<file path="config.mk">
export PLATFORM = asap7
export DESIGN_NAME = mem_lane_unit_flat
export DESIGN_NICKNAME = d
export VERILOG_FILES = /design/src/rtl/mem_lane_unit_pkg.sv /design/src/rtl/mem_lane_unit_if.sv /design/src/rtl/mem_lane_unit_align.sv /design/src/rtl/mem_lane_unit.sv /design/src/flat_wrapper.sv
export SDC_FILE = /design/constraint.sdc
export NUM_CORES = 1
export LEC_CHECK = 0
export BUFFER_PORTS_ARGS = -buffer_cell BUFx4_ASAP7_75t_R
export CAP_MARGIN = 0
export CORE_MARGIN = 1.2
export CORE_UTILIZATION = 30
export CORNER = TC
export CTS_CLUSTER_SIZE = 16
export DETAILED_ROUTE_END_ITERATION = 6
export SKIP_CTS_REPAIR_TIMING = 1
export SLEW_MARGIN = 15
export SYNTH_ARGS = -nofsm -noshare
export SYNTH_HDL_FRONTEND = slang
export SYNTH_HIERARCHICAL = 1
export SYNTH_MINIMUM_KEEP_SIZE = 0
export SYNTH_SLANG_ARGS = --single-unit
export TNS_END_PERCENT = 10
</file>
<file path="constraint.sdc">
# times in ps, capacitances in fF
create_clock -name clk -period 860 [get_ports clk]
set_input_delay 86 -clock clk [delete_from_list [all_inputs] [get_ports clk]]
set_output_delay 86 -clock clk [all_outputs]
set_load 5 [all_outputs]
</file>
<file path="src/rtl/mem_lane_unit_pkg.sv">
// rtl/mem_lane_unit_pkg.sv - shared constants for the load/store lane unit
// Size codes, address-exception codes, FSM state encoding and a size helper.
package mem_lane_unit_pkg;

    localparam logic [1:0] SZ_B = 2'd0;
    localparam logic [1:0] SZ_H = 2'd1;
    localparam logic [1:0] SZ_W = 2'd2;
    localparam logic [1:0] SZ_D = 2'd3;

    localparam logic [4:0] EXC_NONE = 5'd0;
    localparam logic [4:0] EXC_ADEL = 5'd4;
    localparam logic [4:0] EXC_ADES = 5'd5;

    typedef enum logic [1:0] {
        ST_IDLE  = 2'd0,
        ST_BEAT0 = 2'd1,
        ST_BEAT1 = 2'd2,
        ST_RESP  = 2'd3
    } lane_state_e;

    // Access width in bytes for a size code.
    function automatic logic [3:0] size_bytes(input logic [1:0] size);
        return 4'd1 << size;
    endfunction

endpackage

</file>
<file path="src/rtl/mem_lane_unit_if.sv">
// rtl/mem_lane_unit_if.sv - request, bus and response bundle of the lane unit
// Ports: req_* (pipeline request), bus_* (data-memory beat), rsp_* (completion).
// slave modport is the lane unit; master modport is the pipeline/memory side.
interface mem_lane_unit_if #(
    parameter int DATA_W = 32
);
    localparam int NB = DATA_W / 8;

    logic              req_valid;
    logic              req_ready;
    logic              req_we;
    logic [1:0]        req_size;
    logic              req_signed;
    logic [31:0]       req_addr;
    logic [DATA_W-1:0] req_wdata;

    logic              bus_valid;
    logic              bus_ready;
    logic              bus_we;
    logic [31:0]       bus_addr;
    logic [NB-1:0]     bus_byteen;
    logic [DATA_W-1:0] bus_wdata;
    logic [DATA_W-1:0] bus_rdata;

    logic              rsp_valid;
    logic [DATA_W-1:0] rsp_rdata;
    logic              rsp_exc;
    logic [4:0]        rsp_exc_code;

    modport slave (
        input  req_valid, req_we, req_size, req_signed, req_addr, req_wdata,
        output req_ready,
        output bus_valid, bus_we, bus_addr, bus_byteen, bus_wdata,
        input  bus_ready, bus_rdata,
        output rsp_valid, rsp_rdata, rsp_exc, rsp_exc_code
    );

    modport master (
        output req_valid, req_we, req_size, req_signed, req_addr, req_wdata,
        input  req_ready,
        input  bus_valid, bus_we, bus_addr, bus_byteen, bus_wdata,
        output bus_ready, bus_rdata,
        input  rsp_valid, rsp_rdata, rsp_exc, rsp_exc_code
    );

endinterface

</file>
<file path="src/rtl/mem_lane_unit_align.sv">
// rtl/mem_lane_unit_align.sv - byte-enable mask and store-data lane shifter
// Ports: i_off (byte offset in beat), i_size (size code), i_wdata (right-justified
// store data); o_mask (2*NB lane enables), o_wdata (2*DATA_W shifted data).
// The low half feeds beat 0, the high half feeds beat 1 of a split access.
module mem_lane_align
    import mem_lane_unit_pkg::*;
#(
    parameter  int DATA_W = 32,
    localparam int NB     = DATA_W / 8,
    localparam int OFF_W  = $clog2(NB)
) (
    input  logic [OFF_W-1:0]    i_off,
    input  logic [1:0]          i_size,
    input  logic [DATA_W-1:0]   i_wdata,
    output logic [2*NB-1:0]     o_mask,
    output logic [2*DATA_W-1:0] o_wdata
);

    logic [2*NB-1:0] w_base;

    always_comb begin
        w_base = '0;
        case (i_size)
            SZ_B:    w_base = (2*NB)'(8'h01);
            SZ_H:    w_base = (2*NB)'(8'h03);
            SZ_W:    w_base = (2*NB)'(8'h0F);
            default: w_base = (2*NB)'(8'hFF);
        endcase
        o_mask  = w_base << i_off;
        o_wdata = {{DATA_W{1'b0}}, i_wdata} << {i_off, 3'b000};
    end

endmodule

</file>
<file path="src/rtl/mem_lane_unit.sv">
// rtl/mem_lane_unit.sv - M-stage load/store lane unit with bus handshake
// Ports: clk, reset (async, active-high), lane (mem_lane_unit_if.slave):
// accepts one sized request in IDLE, issues one or two bus beats, then pulses
// rsp_valid with extended load data or an address exception.
module mem_lane_unit
    import mem_lane_unit_pkg::*;
#(
    parameter int DATA_W           = 32,
    parameter bit SPLIT_MISALIGNED = 1'b0
) (
    input  logic           clk,
    input  logic           reset,
    mem_lane_unit_if.slave lane
);

    localparam int NB    = DATA_W / 8;
    localparam int OFF_W = $clog2(NB);

    lane_state_e         r_state, w_state_next;
    logic                r_we, r_signed;
    logic [1:0]          r_size;
    logic [OFF_W-1:0]    r_off;
    logic [31:0]         r_base;
    logic [DATA_W-1:0]   r_wdata;
    logic [2*DATA_W-1:0] r_rdata;
    logic [DATA_W-1:0]   r_rsp_rdata;
    logic                r_rsp_exc;
    logic [4:0]          r_rsp_code;

    logic                w_accept, w_exc, w_misalign, w_size_bad, w_split;
    logic [3:0]          w_bytes;
    logic [2*NB-1:0]     w_mask;
    logic [2*DATA_W-1:0] w_wide_wdata, w_rdata_next;
    logic [DATA_W-1:0]   w_low, w_keep, w_ext;
    logic                w_sign, w_beat_done;

    mem_lane_align #(.DATA_W(DATA_W)) u_align (
        .i_off   (r_off),
        .i_size  (r_size),
        .i_wdata (r_wdata),
        .o_mask  (w_mask),
        .o_wdata (w_wide_wdata)
    );

    assign lane.req_ready = (r_state == ST_IDLE) & ~reset;
    assign w_accept       = lane.req_valid & lane.req_ready;

    // Exception checks are made on the live request so no beat is ever issued.
    assign w_bytes    = size_bytes(lane.req_size);
    assign w_size_bad = (lane.req_size == SZ_D) && (DATA_W < 64);
    assign w_misalign = (lane.req_addr[3:0] & (w_bytes - 4'd1)) != 4'd0;
    assign w_exc      = w_size_bad | (w_misalign & ~SPLIT_MISALIGNED);

    // Any enabled lane in the upper half means the access crosses the beat.
    assign w_split     = |w_mask[2*NB-1:NB];
    assign w_beat_done = ((r_state == ST_BEAT0) || (r_state == ST_BEAT1)) && lane.bus_ready;

    // Merge the beat being accepted now so the response can be registered
    // on the same edge that enters RESP.
    always_comb begin
        w_rdata_next = r_rdata;
        if (r_state == ST_BEAT0) w_rdata_next[DATA_W-1:0]        = lane.bus_rdata;
        if (r_state == ST_BEAT1) w_rdata_next[2*DATA_W-1:DATA_W] = lane.bus_rdata;
        w_low = DATA_W'(w_rdata_next >> {r_off, 3'b000});
        case (r_size)
            SZ_B:    begin w_keep = DATA_W'(64'hFF);        w_sign = w_low[7];        end
            SZ_H:    begin w_keep = DATA_W'(64'hFFFF);      w_sign = w_low[15];       end
            SZ_W:    begin w_keep = DATA_W'(64'hFFFF_FFFF); w_sign = w_low[31];       end
            default: begin w_keep = '1;                     w_sign = w_low[DATA_W-1]; end
        endcase
        w_ext = (w_low & w_keep) | ((r_signed & w_sign) ? ~w_keep : '0);
    end

    always_ff @(posedge clk or posedge reset) begin
        if (reset) r_state <= ST_IDLE;
        else       r_state <= w_state_next;
    end

    always_comb begin
        w_state_next    = r_state;
        lane.bus_valid  = 1'b0;
        lane.bus_we     = 1'b0;
        lane.bus_addr   = '0;
        lane.bus_byteen = '0;
        lane.bus_wdata  = '0;
        case (r_state)
            ST_IDLE: begin
                if (w_accept) w_state_next = w_exc ? ST_RESP : ST_BEAT0;
            end
            ST_BEAT0: begin
                lane.bus_valid  = 1'b1;
                lane.bus_we     = r_we;
                lane.bus_addr   = r_base;
                lane.bus_byteen = w_mask[NB-1:0];
                lane.bus_wdata  = w_wide_wdata[DATA_W-1:0];
                if (lane.bus_ready) w_state_next = w_split ? ST_BEAT1 : ST_RESP;
            end
            ST_BEAT1: begin
                lane.bus_valid  = 1'b1;
                lane.bus_we     = r_we;
                lane.bus_addr   = r_base + 32'(NB);
                lane.bus_byteen = w_mask[2*NB-1:NB];
                lane.bus_wdata  = w_wide_wdata[2*DATA_W-1:DATA_W];
                if (lane.bus_ready) w_state_next = ST_RESP;
            end
            default: w_state_next = ST_IDLE;
        endcase
    end

    always_ff @(posedge clk or posedge reset) begin
        if (reset) begin
            r_we        <= 1'b0;
            r_signed    <= 1'b0;
            r_size      <= SZ_B;
            r_off       <= '0;
            r_base      <= '0;
            r_wdata     <= '0;
            r_rdata     <= '0;
            r_rsp_rdata <= '0;
            r_rsp_exc   <= 1'b0;
            r_rsp_code  <= EXC_NONE;
        end else begin
            if (w_accept) begin
                r_we     <= lane.req_we;
                r_signed <= lane.req_signed;
                r_size   <= lane.req_size;
                r_off    <= lane.req_addr[OFF_W-1:0];
                r_base   <= lane.req_addr & ~32'(NB - 1);
                r_wdata  <= lane.req_wdata;
                r_rdata  <= '0;
            end
            if (w_accept && w_exc) begin
                r_rsp_rdata <= '0;
                r_rsp_exc   <= 1'b1;
                r_rsp_code  <= lane.req_we ? EXC_ADES : EXC_ADEL;
            end
            if (w_beat_done) r_rdata <= w_rdata_next;
            if (w_beat_done && (w_state_next == ST_RESP)) begin
                r_rsp_rdata <= r_we ? '0 : w_ext;
                r_rsp_exc   <= 1'b0;
                r_rsp_code  <= EXC_NONE;
            end
        end
    end

    assign lane.rsp_valid    = (r_state == ST_RESP);
    assign lane.rsp_rdata    = r_rsp_rdata;
    assign lane.rsp_exc      = r_rsp_exc;
    assign lane.rsp_exc_code = r_rsp_code;

endmodule

</file>
<file path="src/flat_wrapper.sv">
// flat-port wrapper written by rule: the top's interface ports become plain ports
module mem_lane_unit_flat import mem_lane_unit_pkg::*;
#(
    parameter int DATA_W           = 32,
    parameter bit SPLIT_MISALIGNED = 1'b0
)
  (clk, reset, lane_req_valid, lane_req_we, lane_req_size, lane_req_signed, lane_req_addr, lane_req_wdata, lane_req_ready, lane_bus_valid, lane_bus_we, lane_bus_addr, lane_bus_byteen, lane_bus_wdata, lane_bus_ready, lane_bus_rdata, lane_rsp_valid, lane_rsp_rdata, lane_rsp_exc, lane_rsp_exc_code);
  mem_lane_unit_if #(.DATA_W(DATA_W)) lane_i ();
  input  logic clk;
  input  logic reset;
  input wire logic [$bits(lane_i.req_valid)-1:0] lane_req_valid;
  input wire logic [$bits(lane_i.req_we)-1:0] lane_req_we;
  input wire logic [$bits(lane_i.req_size)-1:0] lane_req_size;
  input wire logic [$bits(lane_i.req_signed)-1:0] lane_req_signed;
  input wire logic [$bits(lane_i.req_addr)-1:0] lane_req_addr;
  input wire logic [$bits(lane_i.req_wdata)-1:0] lane_req_wdata;
  output wire logic [$bits(lane_i.req_ready)-1:0] lane_req_ready;
  output wire logic [$bits(lane_i.bus_valid)-1:0] lane_bus_valid;
  output wire logic [$bits(lane_i.bus_we)-1:0] lane_bus_we;
  output wire logic [$bits(lane_i.bus_addr)-1:0] lane_bus_addr;
  output wire logic [$bits(lane_i.bus_byteen)-1:0] lane_bus_byteen;
  output wire logic [$bits(lane_i.bus_wdata)-1:0] lane_bus_wdata;
  input wire logic [$bits(lane_i.bus_ready)-1:0] lane_bus_ready;
  input wire logic [$bits(lane_i.bus_rdata)-1:0] lane_bus_rdata;
  output wire logic [$bits(lane_i.rsp_valid)-1:0] lane_rsp_valid;
  output wire logic [$bits(lane_i.rsp_rdata)-1:0] lane_rsp_rdata;
  output wire logic [$bits(lane_i.rsp_exc)-1:0] lane_rsp_exc;
  output wire logic [$bits(lane_i.rsp_exc_code)-1:0] lane_rsp_exc_code;
  assign lane_i.req_valid = lane_req_valid;
  assign lane_i.req_we = lane_req_we;
  assign lane_i.req_size = lane_req_size;
  assign lane_i.req_signed = lane_req_signed;
  assign lane_i.req_addr = lane_req_addr;
  assign lane_i.req_wdata = lane_req_wdata;
  assign lane_req_ready = lane_i.req_ready;
  assign lane_bus_valid = lane_i.bus_valid;
  assign lane_bus_we = lane_i.bus_we;
  assign lane_bus_addr = lane_i.bus_addr;
  assign lane_bus_byteen = lane_i.bus_byteen;
  assign lane_bus_wdata = lane_i.bus_wdata;
  assign lane_i.bus_ready = lane_bus_ready;
  assign lane_i.bus_rdata = lane_bus_rdata;
  assign lane_rsp_valid = lane_i.rsp_valid;
  assign lane_rsp_rdata = lane_i.rsp_rdata;
  assign lane_rsp_exc = lane_i.rsp_exc;
  assign lane_rsp_exc_code = lane_i.rsp_exc_code;
  mem_lane_unit #(.DATA_W(DATA_W), .SPLIT_MISALIGNED(SPLIT_MISALIGNED)) u_core (.clk(clk), .reset(reset), .lane(lane_i));
endmodule
</file>
### Word-level counts from Yosys, hierarchy flattened

Cells that the tools add are included.

* flip-flop bits (word level): 172
* bits of input ports: 104
* output and inout port bits: 110
* logic and storage cells: 71

* $add $sub $neg: 2
* equality and inequality tests: 7
* shifts and indexed selects: 4
* multiplexer cells: 27
* bitwise operators: 9
* reduce and logical (&&, ||, !) cells: 11

Operators by type and width (count)
* $mux W32: 6
* $pmux W32 S2: 3
* $mux W64: 2
* $shl A32 B5 Y64: 1
* $shr A64 B5 Y32: 1
* $add A32 B3 Y32 const B: 1
* $and A32 B32 Y32: 1
* $not A32 Y32: 1
* $or A32 B32 Y32: 1
* $pmux W8 S3: 1
* $eq A2 B2 Y1 const B: 5
* $mux W5: 2
* $mux W2: 4
* $pmux W4 S2: 1
* $shl A8 B2 Y8: 1
* $mux W1: 6
* $pmux W2 S3: 1
* $and A4 B4 Y4: 1
* $eq A2 B1 Y1 const B: 2
* $logic_not A2 Y1: 2
* $reduce_bool A2 Y1: 2
* $reduce_bool A4 Y1: 1
* $reduce_or A4 Y1: 1
* $shl A1 B2 Y4 const A: 1
* 8 further kinds: 12

### Depth between registers and ports, before layout

Gate-level depths: netlist (run 1).

* word-level depth: 11
* mapped depth: 13
* mapped depth without buffers: 10

### By module

Netlist (run 1), hierarchy kept.

Modules (own cells, without submodules)
* mem_lane_unit: times used 1, cells an instance 1060, area an instance 144.590 sq um, seq. area each 60.653 sq um
* mem_lane_align: times used 1, cells an instance 186, area an instance 17.715 sq um, seq. area each 0.000 sq um

### Worst setup path before layout (run 1)

No wires, ideal clock.

* kind: in2reg
* start point: input reset
* end point: register u_core.r_rsp_rdata[16] (netlist: u_core/lane.rsp_rdata[16])
* library setup time: 21.9 ps
* arrival: 841.2 ps
* data required time: 838.1 ps
* slack: -3.1 ps
* cell stages on the path: 7
* buffers on the path: 1
* cell sequence: INVx1 > AND4x1 > NOR3x1 > INVx2 > AND3x1 > BUFx2 > AO221x1

* longest elaborated chain between the ends: 8
* elaborated cells on any way between the ends: 10
* classes of those cells: eq/ne: 1; mux: 3; bitwise: 3; reduce/logical: 3

RTL lines
* start: declaration: line flat_wrapper.sv:10 `input logic reset;`
* $not A1 Y1 *: line mem_lane_unit.sv:45 `assign lane.req_ready = (r_state == ST_IDLE) & ~reset;`
* $and A1 B1 Y1 *: line mem_lane_unit.sv:45
* $and A1 B1 Y1 *: line mem_lane_unit.sv:46 `assign w_accept = lane.req_valid & lane.req_ready;`
* $mux W2 *: line mem_lane_unit.sv:88 `if (w_accept) w_state_next = w_exc ? ST_RESP : ST_BEAT0;`
* $pmux W2 S3 *: line mem_lane_unit.sv:86 `case (r_state)`
* named net u_core.w_state_next[0]: line mem_lane_unit.sv:19 `lane_state_e r_state, w_state_next;`
* $eq A2 B2 Y1 *: line mem_lane_unit.sv:138 `if (w_beat_done && (w_state_next == ST_RESP)) begin`
* $logic_and A1 B1 Y1 *: line mem_lane_unit.sv:138
* $mux W32 or $reduce_bool A2 Y1 (tied branches)
* end signal: assignment: line mem_lane_unit.sv:139 `r_rsp_rdata <= r_we ? '0 : w_ext;`
* end: declaration: line mem_lane_unit.sv:26 `logic [DATA_W-1:0] r_rsp_rdata;`

The timed path passes the listed nets; every way through them passes the cells marked *.
A chain may end at the register's enable or synchronous reset.

### Worst setup path after layout (run 1)

* start point: register u_core.r_off[1]
* end point: output lane_bus_wdata[17]

* longest elaborated chain between the ends: 2

RTL lines
* start: declaration: line mem_lane_unit.sv:22 `logic [OFF_W-1:0] r_off;`
* start signal: assignment: line mem_lane_unit.sv:127 `r_off <= lane.req_addr[OFF_W-1:0];`
* $shl A32 B5 Y64: line mem_lane_unit_align.sv:30 `o_wdata = {{DATA_W{1'b0}}, i_wdata} << {i_off, 3'b000};`
* named net u_core.w_wide_wdata[17]: line mem_lane_unit.sv:33 `logic [2*DATA_W-1:0] w_wide_wdata, w_rdata_next;`
* $pmux W32 S2: line mem_lane_unit.sv:86
* end: declaration: line flat_wrapper.sv:22 `output wire logic [$bits(lane_i.bus_wdata)-1:0] lane_bus_wdata;`

The timed path passes the listed nets, and every way through them passes these cells.

==> results_tabular.tex, run 1 <==
\begin{tabular}{lr}
\hline
Metric & Value \\
\hline
\multicolumn{2}{l}{\textbf{Power}} \\
Leakage power total & 144 nW \\
Power Density & just under 10000 mW/mm2 \\
Peak supply drop & about 0.0023 V \\
\multicolumn{2}{l}{\textbf{Worst setup path}} \\
Crit path arrival time & 538 ps \\
Critical path startpoint category & register \\
Category of the most critical setup path & reg -> out \\
R2r startpoint & u\_core/r\_off[0] \\
Worst setup startpoint & u\_core/r\_off[1] \\
Worst setup EP type & output port \\
Required time of the critical path & $\sim$770 ps \\
Maximum fanout along the worst path & 53 \\
\multicolumn{2}{l}{\textbf{Floorplan}} \\
Standard cell core area & 532 um2 \\
Horizontal die dimension & between 20 and 30 um \\
Die Span Y & 25.7 um \\
Io pins & around 210 \\
Die Area & 658 um2 \\
Std cell rows & 85 \\
Starting density of the core & 0.305 \\
\multicolumn{2}{l}{\textbf{Yosys}} \\
Avg Cell Area, Syn & 0.130 um2 \\
Count of mapped cells out of synthesis & 1246 \\
Netlist Area Pre-Place & $\sim$160 um2 \\
Share of the yosys chip area belonging to registers & 0.374 \\
Seq cells post-synth & 160 \\
Share of flip-flops with an asynchronous set or reset after synthesis & 1.00 \\
Unique cell type count in the Yosys netlist & a little over 40 \\
Warnings from Yosys & 34 \\
Most frequently used flop master after synthesis & DFFASRHQNx1 \\
\multicolumn{2}{l}{\textbf{CTS}} \\
Clock-pin slew on the worst setup and hold paths & 15 ps \\
Maximum level of the CTS H-tree & 4 \\
TritonCTS sink count & 160 \\
Clock Tree Root & BUFx8 \\
Maximum clock path buffer count & 2 \\
Clock latency of the later-clocked register in the worst-skew pair & 85 ps \\
TritonCTS clock tree & built \\
Number of buffers created by CTS & 17 \\
\multicolumn{2}{l}{\textbf{Job}} \\
Max\_cap viols & 0 \\
\multicolumn{2}{l}{\textbf{Timing}} \\
Setup violators final & 0 \\
Hold violation total from the final report & 0 \\
Fin Clk Skew & between 9 and 10 ps \\
RSZ-0062 raised after global routing & no \\
Final critical-path setup slack & between 200 and 250 ps \\
Final critical path time including I/O delays and setup & roughly 620 ps \\
Total Neg Setup Slack & 0 ps \\
Maximum clock rate & 1600 MHz \\
Share of the clock period used by the worst path & 0.726 \\
Least-Margin Pin Slew & $\sim$260 ps \\
Slew Limit Fails & 0 \\
Headroom to the max-slew limit & 0.180 \\
\multicolumn{2}{l}{\textbf{Cells and area}} \\
Nets & 1637 \\
Commonest cells after routing, fill and taps aside & 208 x BUFx4, 163 x INVx1, 160 x DFFASRHQNx1, 160 x TIEHIx1, 120 x AO21x1 \\
Area overhead of the layout relative to synthesis & 21.1\% \\
Reg area & 60.7 um2 \\
Share of post-route cells with drive strength above 1 & 0.352 \\
Number of antenna diodes & 0 \\
Most common cell after layout, fill and taps aside & BUFx4 \\
Multi-input combinational cell area & 84.5 um2 \\
Filler Cell Count & 2542 \\
\multicolumn{2}{l}{\textbf{GRT}} \\
Largest net degree at the start of global routing & 106 \\
Overall routing resource usage & 0.0877 \\
First-pass GRT wire length & 7150 um \\
GRT Residual Overflow & 0 \\
Vias in the first global route & 11600 \\
\multicolumn{2}{l}{\textbf{Routing}} \\
Per-cell via count in the routed design & between 7 and 8 \\
Highest metal layer with signal wires & M5 \\
Vias after detailed routing & 13100 \\
M2 wire length & 1870 um \\
DR WL M3 & 2330 um \\
Remaining antenna violation count after routing & 0 \\
Drt first pass iters & 4 \\
Final routed wirelength across all metal layers & 4880 um \\
DR WL/cell & 2.84 um \\
Routed length on M4 & 472 um \\
DRC errors left & 0 \\
DR iter-0 viols & between 200 and 300 \\
\multicolumn{2}{l}{\textbf{Worst hold path}} \\
Worst Hold Class & in -> reg \\
Startpoint of the tightest hold check path & lane\_bus\_rdata[25] \\
\multicolumn{2}{l}{\textbf{Placed design}} \\
Worst slack at placement & 329 ps \\
Port-buffer cells & 208 \\
Half-perimeter wire length after detailed placement & 3550 um \\
Routability cong. & 0.577 \\
\multicolumn{2}{l}{\textbf{Run status}} \\
Run status & complete, no violations \\
\hline
\end{tabular}
-- sequential cells by signal, summed over array words and instances, names as in the netlist --
register                  cells
u_core/r_state                2
u_core/lane.rsp_rdata        32
u_core/r_rdata               56
u_core/lane.rsp_exc_code      2
u_core/r_base                30
u_core/r_signed               1
u_core/r_off                  2
u_core/r_size                 2
u_core/r_we                   1
u_core/r_wdata               32
-- path summary, 6_finish.rpt --
| kind | slack (ps) | depth (start not counted) | to |
|---|---|---|---|
| worst min-delay path | 32 | 2 | u_core/r_rdata[25] |
| min in group asynchronous | 39 | 2 | u_core/r_size[1] |
| worst max register to register | 323 | 11 | u_core/lane.rsp_rdata[23] |
| worst min register to register | 57 | 1 | u_core/lane.rsp_rdata[9] |
| worst max-delay path | 236 | 6 | lane_bus_wdata[17] |
| max in group asynchronous | 653 | 3 | u_core/r_rdata[14] |
-- cells in the mapped netlist (23+ instances only) --
library cell	count	area share
AO21x1	120	0.065
NAND2x1	41	0.022
DFFASRHQNx1	160	0.37
AND3x1	53	0.029
INVx1	166	0.045
OAI21x1	34	0.024
OR2x2	45	0.024
OA21x2	72	0.045
AO32x1	58	0.042
AO22x1	48	0.039
OA211x2	36	0.026
AND2x2	82	0.044
OR3x1	53	0.029
AOI211x1	23	0.025
BUFx2	104	0.047
-- cells by family (layout without fill, tap and decap cells) --
logic type,after synthesis,in the layout,share of synthesized area
AOI/OAI and AO/OA,462,462,0.331
and+or+nand+nor,306,306,0.168
buffers and inverters,294,424,0.105
DFF,160,160,0.374
xor gates and xnor gates,21,21,0.0208
other,3,173,0.000808
-- routing by layer --
| metal | vias to the layer above | track usage |
|---|---|---|
| M5 | 0 | 0.0290 |
| M6 | 0 | 0 |
| M1 | 4770 | - |
| M4 | 167 | 0.0313 |
| M7 | - | 0 |
| M2 | 7324 | 0.199 |
| M3 | 881 | 0.170 |
-- where the power goes --
part           switching, mW  internal (mW)  leakage, nW
logic                  0.699          0.568          107
registers             0.0639          0.350         26.8
clock network          0.118          0.145         10.7
-- metrics by stage --
stage               instances  hold WS (ps)  power [mW]  area (um2)   util
detailed placement       1683          57.9        1.68         188  0.353
global placement         1683          57.7        1.67         188  0.353
global route             1716          24.8        2.01         197  0.370
CTS                      1715          23.7        1.95         196  0.369
floorplan                1416          55.0        1.42         170      -
finish                   1716          32.3        1.94         197  0.370
-- area by class of cell --
cell class,count,share of cell area
Multi-Input combinational cell,789,0.430
Sequential cell,160,0.309
Timing Repair Buffer,221,0.116
Inverter,171,0.0388
Tie cell,173,0.0385
Clock buffer,18,0.0274
Tap cell,170,0.0252
Clock inverter,14,0.0159
-- critical path, cell delays in order, from the launching register on --
cell	delay [ps]
DFFASRHQNx1	64
INVx2	85
INVx2	125
AND2x2	67
AO22x2	34
AO22x1	26
BUFx4	32
(Power assumes the default switching activity.)
==> run 2: changes to the inputs <==
- clock period: 860 -> 515 ps (I/O delays scaled with it)
==> run 2 against run 1 <==
  * Die area is the same
  * Largest cell class unchanged
  * Register-to-register slack lost 270 ps
  * Critical path type unchanged
  * Clock skew shrank 2.6 ps
  * Worst setup slack lost 230 ps
  * Via count grew 3.4%
  * Power grew 70%
  * Utilization grew 1.0 points
==> results_tabular.tex, run 2 (synthesis gave the netlist of run 1 again) <==
\begin{tabular}{lr}
\hline
Metric & Value \\
\hline
\multicolumn{2}{l}{\textbf{Run status}} \\
Run status & complete, no violations \\
\multicolumn{2}{l}{\textbf{Placed design}} \\
Routability cong. & 0.570 \\
Placed cell count & 1692 \\
Port-buffer cells & 208 \\
Cell area after placement & 189 um2 \\
Half-perimeter wire length after detailed placement & 3550 um \\
Worst slack at placement & roughly 60 ps \\
\multicolumn{2}{l}{\textbf{Cells and area}} \\
Area overhead of the layout relative to synthesis & 24.4\% \\
Post-route cell area & slightly above 200 um2 \\
Register ranked first by flip-flop count & u\_core/r\_rdata \\
Nets & roughly 1700 \\
Commonest cells after routing, fill and taps aside & 208 x BUFx4, 163 x INVx1, 160 x DFFASRHQNx1, 160 x TIEHIx1, 120 x AO21x1 \\
Filler Cell Count & around 2600 \\
Number of antenna diodes & 0 \\
Cell Count, Final, Fillers Out & 1788 \\
Share of post-route cells with drive strength above 1 & 0.381 \\
Post-layout utilization of the core & 0.380 \\
Most common cell after layout, fill and taps aside & BUFx4 \\
Largest register FFs & between 50 and 60 \\
\multicolumn{2}{l}{\textbf{Floorplan}} \\
Std cell rows & between 80 and 90 \\
Standard cell core area & about 530 um2 \\
Horizontal die dimension & 25.7 um \\
Io pins & 214 \\
Starting density of the core & 0.305 \\
Die Area & 658 um2 \\
Die Span Y & between 20 and 30 um \\
\multicolumn{2}{l}{\textbf{Timing}} \\
Final critical-path setup slack & 9.21 ps \\
Maximum clock rate & 1980 MHz \\
Total Neg Setup Slack & 0 ps \\
Least-Margin Pin Slew & 231 ps \\
Fin Clk Skew & around 7.0 ps \\
Hold violation total from the final report & 0 \\
Headroom to the max-slew limit & 0.279 \\
Share of the clock period used by the worst path & 0.982 \\
Slew Limit Fails & 0 \\
Final critical path time including I/O delays and setup & 506 ps \\
Hold WS & 5.29 ps \\
Setup violators final & 0 \\
\multicolumn{2}{l}{\textbf{Power}} \\
Leakage power total & 151 nW \\
Power Density & 16300 mW/mm2 \\
Switching power & 1.47 mW \\
Share of power burned in registers & 0.208 \\
Overall power & 3.29 mW \\
Combinational power share & 0.659 \\
Clock power share & 0.133 \\
Internal power consumption & 1.83 mW \\
Peak supply drop & 0.00326 V \\
Switching part of the total power & 0.445 \\
\multicolumn{2}{l}{\textbf{Worst setup path}} \\
Series of cell instances along the critical path & OR5x1 > OR4x1 > OR4x1 > OR4x1 > XOR2x2 > AND2x2 > BUFx4 \\
Required time of the critical path & $\sim$460 ps \\
CP dominant cell by count & OR4x1 \\
Critical Path Max Stage Delay & $\sim$76 ps \\
Crit path arrival time & 454 ps \\
Worst setup EP type & output port \\
Maximum fanout along the worst path & 6 \\
Worst-path cell with the longest stage delay & DFFASRHQNx1 \\
Critical path startpoint category & register \\
Category of the most critical setup path & reg -> out \\
\multicolumn{2}{l}{\textbf{Routing}} \\
DR WL/cell & roughly 2.8 um \\
Per-cell via count in the routed design & between 7 and 8 \\
Remaining antenna violation count after routing & 0 \\
Vias after detailed routing & $\sim$14000 \\
Drt first pass iters & 4 \\
DR iter-0 viols & $\sim$410 \\
Final routed wirelength across all metal layers & 4920 um \\
DRC errors left & 0 \\
\multicolumn{2}{l}{\textbf{GRT}} \\
Overall routing resource usage & 0.0882 \\
First-pass GRT wire length & just over 7000 um \\
Largest net degree at the start of global routing & 160 \\
Vias in the first global route & 11700 \\
GRT Residual Overflow & 0 \\
\multicolumn{2}{l}{\textbf{CTS}} \\
TritonCTS sink count & 160 \\
Maximum level of the CTS H-tree & 4 \\
Clock latency of the later-clocked register in the worst-skew pair & slightly above 80 ps \\
Clock Tree Root & BUFx8 \\
Number of buffers created by CTS & 17 \\
Clock-pin slew on the worst setup and hold paths & 13 ps \\
TritonCTS clock tree & built \\
Maximum clock path buffer count & 2 \\
\multicolumn{2}{l}{\textbf{Worst hold path}} \\
Worst Hold Class & in -> reg \\
\multicolumn{2}{l}{\textbf{Job}} \\
Max\_cap viols & 0 \\
\hline
\end{tabular}
==> run 2: cell count changes in the layout (fill, tap and decap cells not counted), sizes merged <==
cell	change
CKINVDC	-6
INV	+1
BUF	+77
==> run 2: layer usage <==
| metal | share of wire | track usage | up-vias | wire [um] |
|---|---|---|---|---|
| M1 | - | - | 4916 | - |
| M2 | 0.37 | 0.195 | 7589 | 1820 |
| M3 | 0.50 | 0.175 | 925 | 2450 |
| M4 | 0.095 | 0.0293 | 153 | 466 |
| M5 | 0.037 | 0.0323 | 3 | 180 |
| M6 | 0 | 0 | 0 | 0 |
| M7 | 0 | 0 | - | 0 |
==> run 2: final timing paths <==
kind | startpoint | end | slack [ps] | cells after the start
min reg2reg | u_core/lane.rsp_rdata[13] | u_core/lane.rsp_rdata[13] | 57 | 1
min in group asynchronous | reset | u_core/r_base[25] | 17 | 4
max in group asynchronous | reset | u_core/r_wdata[20] | 322 | 7
max reg2reg | u_core/r_size[1] | u_core/lane.rsp_rdata[23] | 52 | 10
min | lane_req_size[1] | u_core/r_size[1] | 5 | 2
max | u_core/r_base[15] | lane_bus_addr[31] | 9 | 7
==> run 2: power by group through the flow <==
stage,Combinational (mW),Clock [mW],Sequential [mW]
after global routing,2.26,0.456,0.695
after detailed placement,2.13,0,0.699
after floorplan,1.70,0,0.673
final,2.17,0.437,0.686
after global placement,2.12,0,0.696
after CTS,2.13,0.443,0.692
==> run 2: final cells by class <==
type,instances,area (um2),share of cell area
Inverter,171,7.63,0.0378
Timing Repair Buffer,294,29.1,0.144
Tie cell,173,7.57,0.0375
Clock inverter,9,1.09,0.00542
Clock buffer,22,6.24,0.0309
Sequential cell,160,60.7,0.301
Tap cell,170,4.96,0.0246
Multi-Input combinational cell,789,84.6,0.419
==> run 2: critical path, delay by kind of cell (launching register included) <==
family,cells,cell delay [ps]
XOR/XNOR,1,35
AND/OR/NAND/NOR,5,231
flip-flops,1,76
buffers and inverters,1,28
==> run 3: changes to the inputs <==
- BUFFER_PORTS_ARGS: -buffer_cell BUFx4_ASAP7_75t_R -> unset
- DONT_BUFFER_PORTS: unset -> 1
==> run 3 against run 2 <==
  * Sequential share of layout area is 1.6 points higher
  * Combinational power shrank 8%
  * Non-clock buffer count decreased by 63
  * Critical endpoint unchanged
  * Global-route usage is 0.22 points lower
  * Sequential power is essentially flat
  * Utilization fell by 1.9 points
  * Worst hold slack lost 2.6 ps
  * Clock skew up 0.87 ps
  * Final cell count decreased by 3.5%
  * Cell area is 4.9% lower
  * Sequential cell count unchanged
  * Worst setup slack improved by 4.0 ps
==> results_tabular.tex, run 3 (synthesis gave the netlist of run 1 again) <==
\begin{tabular}{lr}
\hline
Metric & Value \\
\hline
\multicolumn{2}{l}{\textbf{Run status}} \\
Run status & complete, no violations \\
\multicolumn{2}{l}{\textbf{Routing}} \\
Remaining antenna violation count after routing & 0 \\
Drt first pass iters & 4 \\
Final routed wirelength across all metal layers & just over 5000 um \\
DRC errors left & 0 \\
Per-cell via count in the routed design & 7.90 \\
Vias after detailed routing & $\sim$14000 \\
DR iter-0 viols & between 300 and 400 \\
DR WL/cell & 2.98 um \\
\multicolumn{2}{l}{\textbf{Power}} \\
Overall power & 3.13 mW \\
Power Density & 16300 mW/mm2 \\
Leakage power total & 133 nW \\
Peak supply drop & between 0.003 and 0.004 V \\
\multicolumn{2}{l}{\textbf{Timing}} \\
Least-Margin Pin Slew & 221 ps \\
Slew Limit Fails & 0 \\
Final critical path time including I/O delays and setup & 502 ps \\
Fin Clk Skew & 7.86 ps \\
Headroom to the max-slew limit & 0.309 \\
Final critical-path setup slack & 13.2 ps \\
Setup violators final & 0 \\
Hold violation total from the final report & 0 \\
Maximum clock rate & 1990 MHz \\
Share of the clock period used by the worst path & 0.974 \\
\multicolumn{2}{l}{\textbf{Cells and area}} \\
Commonest cells after routing, fill and taps aside & 196 x BUFx2, 163 x INVx1, 160 x DFFASRHQNx1, 160 x TIEHIx1, 120 x AO21x1 \\
Filler Cell Count & 2520 \\
Share of post-route cells with drive strength above 1 & 0.357 \\
Largest register FFs & 56 \\
Multi-input combinational cell area & 84.5 um2 \\
Area overhead of the layout relative to synthesis & 18.2\% \\
Reg area & 60.7 um2 \\
Register ranked first by flip-flop count & u\_core/r\_rdata \\
Number of antenna diodes & 0 \\
Most common cell after layout, fill and taps aside & BUFx2 \\
Nets & 1647 \\
\multicolumn{2}{l}{\textbf{CTS}} \\
TritonCTS clock tree & built \\
TritonCTS sink count & 160 \\
Clock Tree Root & BUFx8 \\
Maximum clock path buffer count & 2 \\
Clock-pin slew on the worst setup and hold paths & 15 ps \\
Number of buffers created by CTS & 17 \\
Clock latency of the later-clocked register in the worst-skew pair & 84 ps \\
Maximum level of the CTS H-tree & 4 \\
\multicolumn{2}{l}{\textbf{Worst setup path}} \\
Cell count of the worst reg-to-reg path & 10 \\
Required time of the critical path & roughly 460 ps \\
Worst setup EP type & output port \\
Category of the most critical setup path & reg -> out \\
Crit path arrival time & 450 ps \\
Critical path startpoint category & register \\
Maximum fanout along the worst path & 7 \\
\multicolumn{2}{l}{\textbf{Placed design}} \\
Routability cong. & 0.600 \\
Port-buffer cells & 0 \\
Half-perimeter wire length after detailed placement & 3450 um \\
Worst slack at placement & 51.4 ps \\
\multicolumn{2}{l}{\textbf{GRT}} \\
GRT Residual Overflow & 0 \\
First-pass GRT wire length & 6870 um \\
GRT M2 Usage & 0.185 \\
Largest net degree at the start of global routing & 141 \\
M4 track demand over resource & 0.0444 \\
Overall routing resource usage & 0.0859 \\
Global-route M3 utilization & 0.162 \\
Most utilized layer in the global route result & M2 \\
Vias in the first global route & 10600 \\
\multicolumn{2}{l}{\textbf{Floorplan}} \\
Standard cell core area & 532 um2 \\
Starting density of the core & 0.305 \\
Horizontal die dimension & 25.7 um \\
Io pins & 214 \\
Die Area & around 660 um2 \\
Die Span Y & about 26 um \\
Std cell rows & 85 \\
\multicolumn{2}{l}{\textbf{Worst hold path}} \\
Worst Hold Class & in -> async \\
\multicolumn{2}{l}{\textbf{Job}} \\
Max\_cap viols & 0 \\
\hline
\end{tabular}
==> run 3: cell types whose count changed in the layout (fill, tap and decap cells not counted), sizes merged <==
cell and change:
INV -1, BUF -67, CKINVDC +6
==> run 3: metrics by stage <==
step | hold WS [ps] | area, um2 | util | std cells | TNS [ps]
finish | 2.74 | 192 | 0.361 | 1726 | 0
global route | -0.581 | 192 | 0.361 | 1726 | -0.244
CTS | -46.8 | 176 | 0.332 | 1519 | -2.76
detailed placement | 47.9 | 168 | 0.316 | 1487 | 0
global placement | 47.1 | 168 | 0.316 | 1487 | 0
floorplan | 55.0 | 170 | - | 1416 | 0
==> run 3: where the power goes <==
group / switching, mW / total (mW) / leakage, nW / internal [mW]
sequential: 0.103 / 0.687 / 26.8 / 0.584
clock: 0.199 / 0.446 / 10.9 / 0.248
combinational: 1.17 / 2.00 / 95.2 / 0.828
==> run 3: area by class of cell <==
type | instances | share of cell area
Tap cell | 170 | 0.0258
Multi-Input combinational cell | 789 | 0.440
Timing Repair Buffer | 231 | 0.0944
Clock buffer | 18 | 0.0287
Inverter | 171 | 0.0398
Sequential cell | 160 | 0.316
Clock inverter | 14 | 0.0156
Tie cell | 173 | 0.0394
==> run 3: routing by layer <==
metal  part of all wire  vias up  routed length (um)
M1                    -     4790                   -
M2                 0.36     7621                1830
M3                 0.49     1071                2500
M4                 0.12      161                 614
M5                0.039        0                 203
M6                    0        0                   0
M7                    0        -                   0
==> run 3: worst max-delay path: stages (launching register included) <==
cell and delay [ps]:
DFFASRHQNx1 83, OR5x1 65, OR4x1 59, OR4x1 51, OR4x1 42, XOR2x2 35
AND2x2 29
==> run 3: final timing paths <==
kind,slack (ps),startpoint,endpoint
min in group clk,5,lane_req_wdata[5],u_core/r_wdata[5]
min,3,reset,u_core/r_base[24]
max reg2reg,41,u_core/r_size[1],u_core/lane.rsp_rdata[23]
max in group asynchronous,393,reset,u_core/r_wdata[3]
max,13,u_core/r_base[16],lane_bus_addr[31]
min reg2reg,57,u_core/lane.rsp_rdata[14],u_core/lane.rsp_rdata[14]
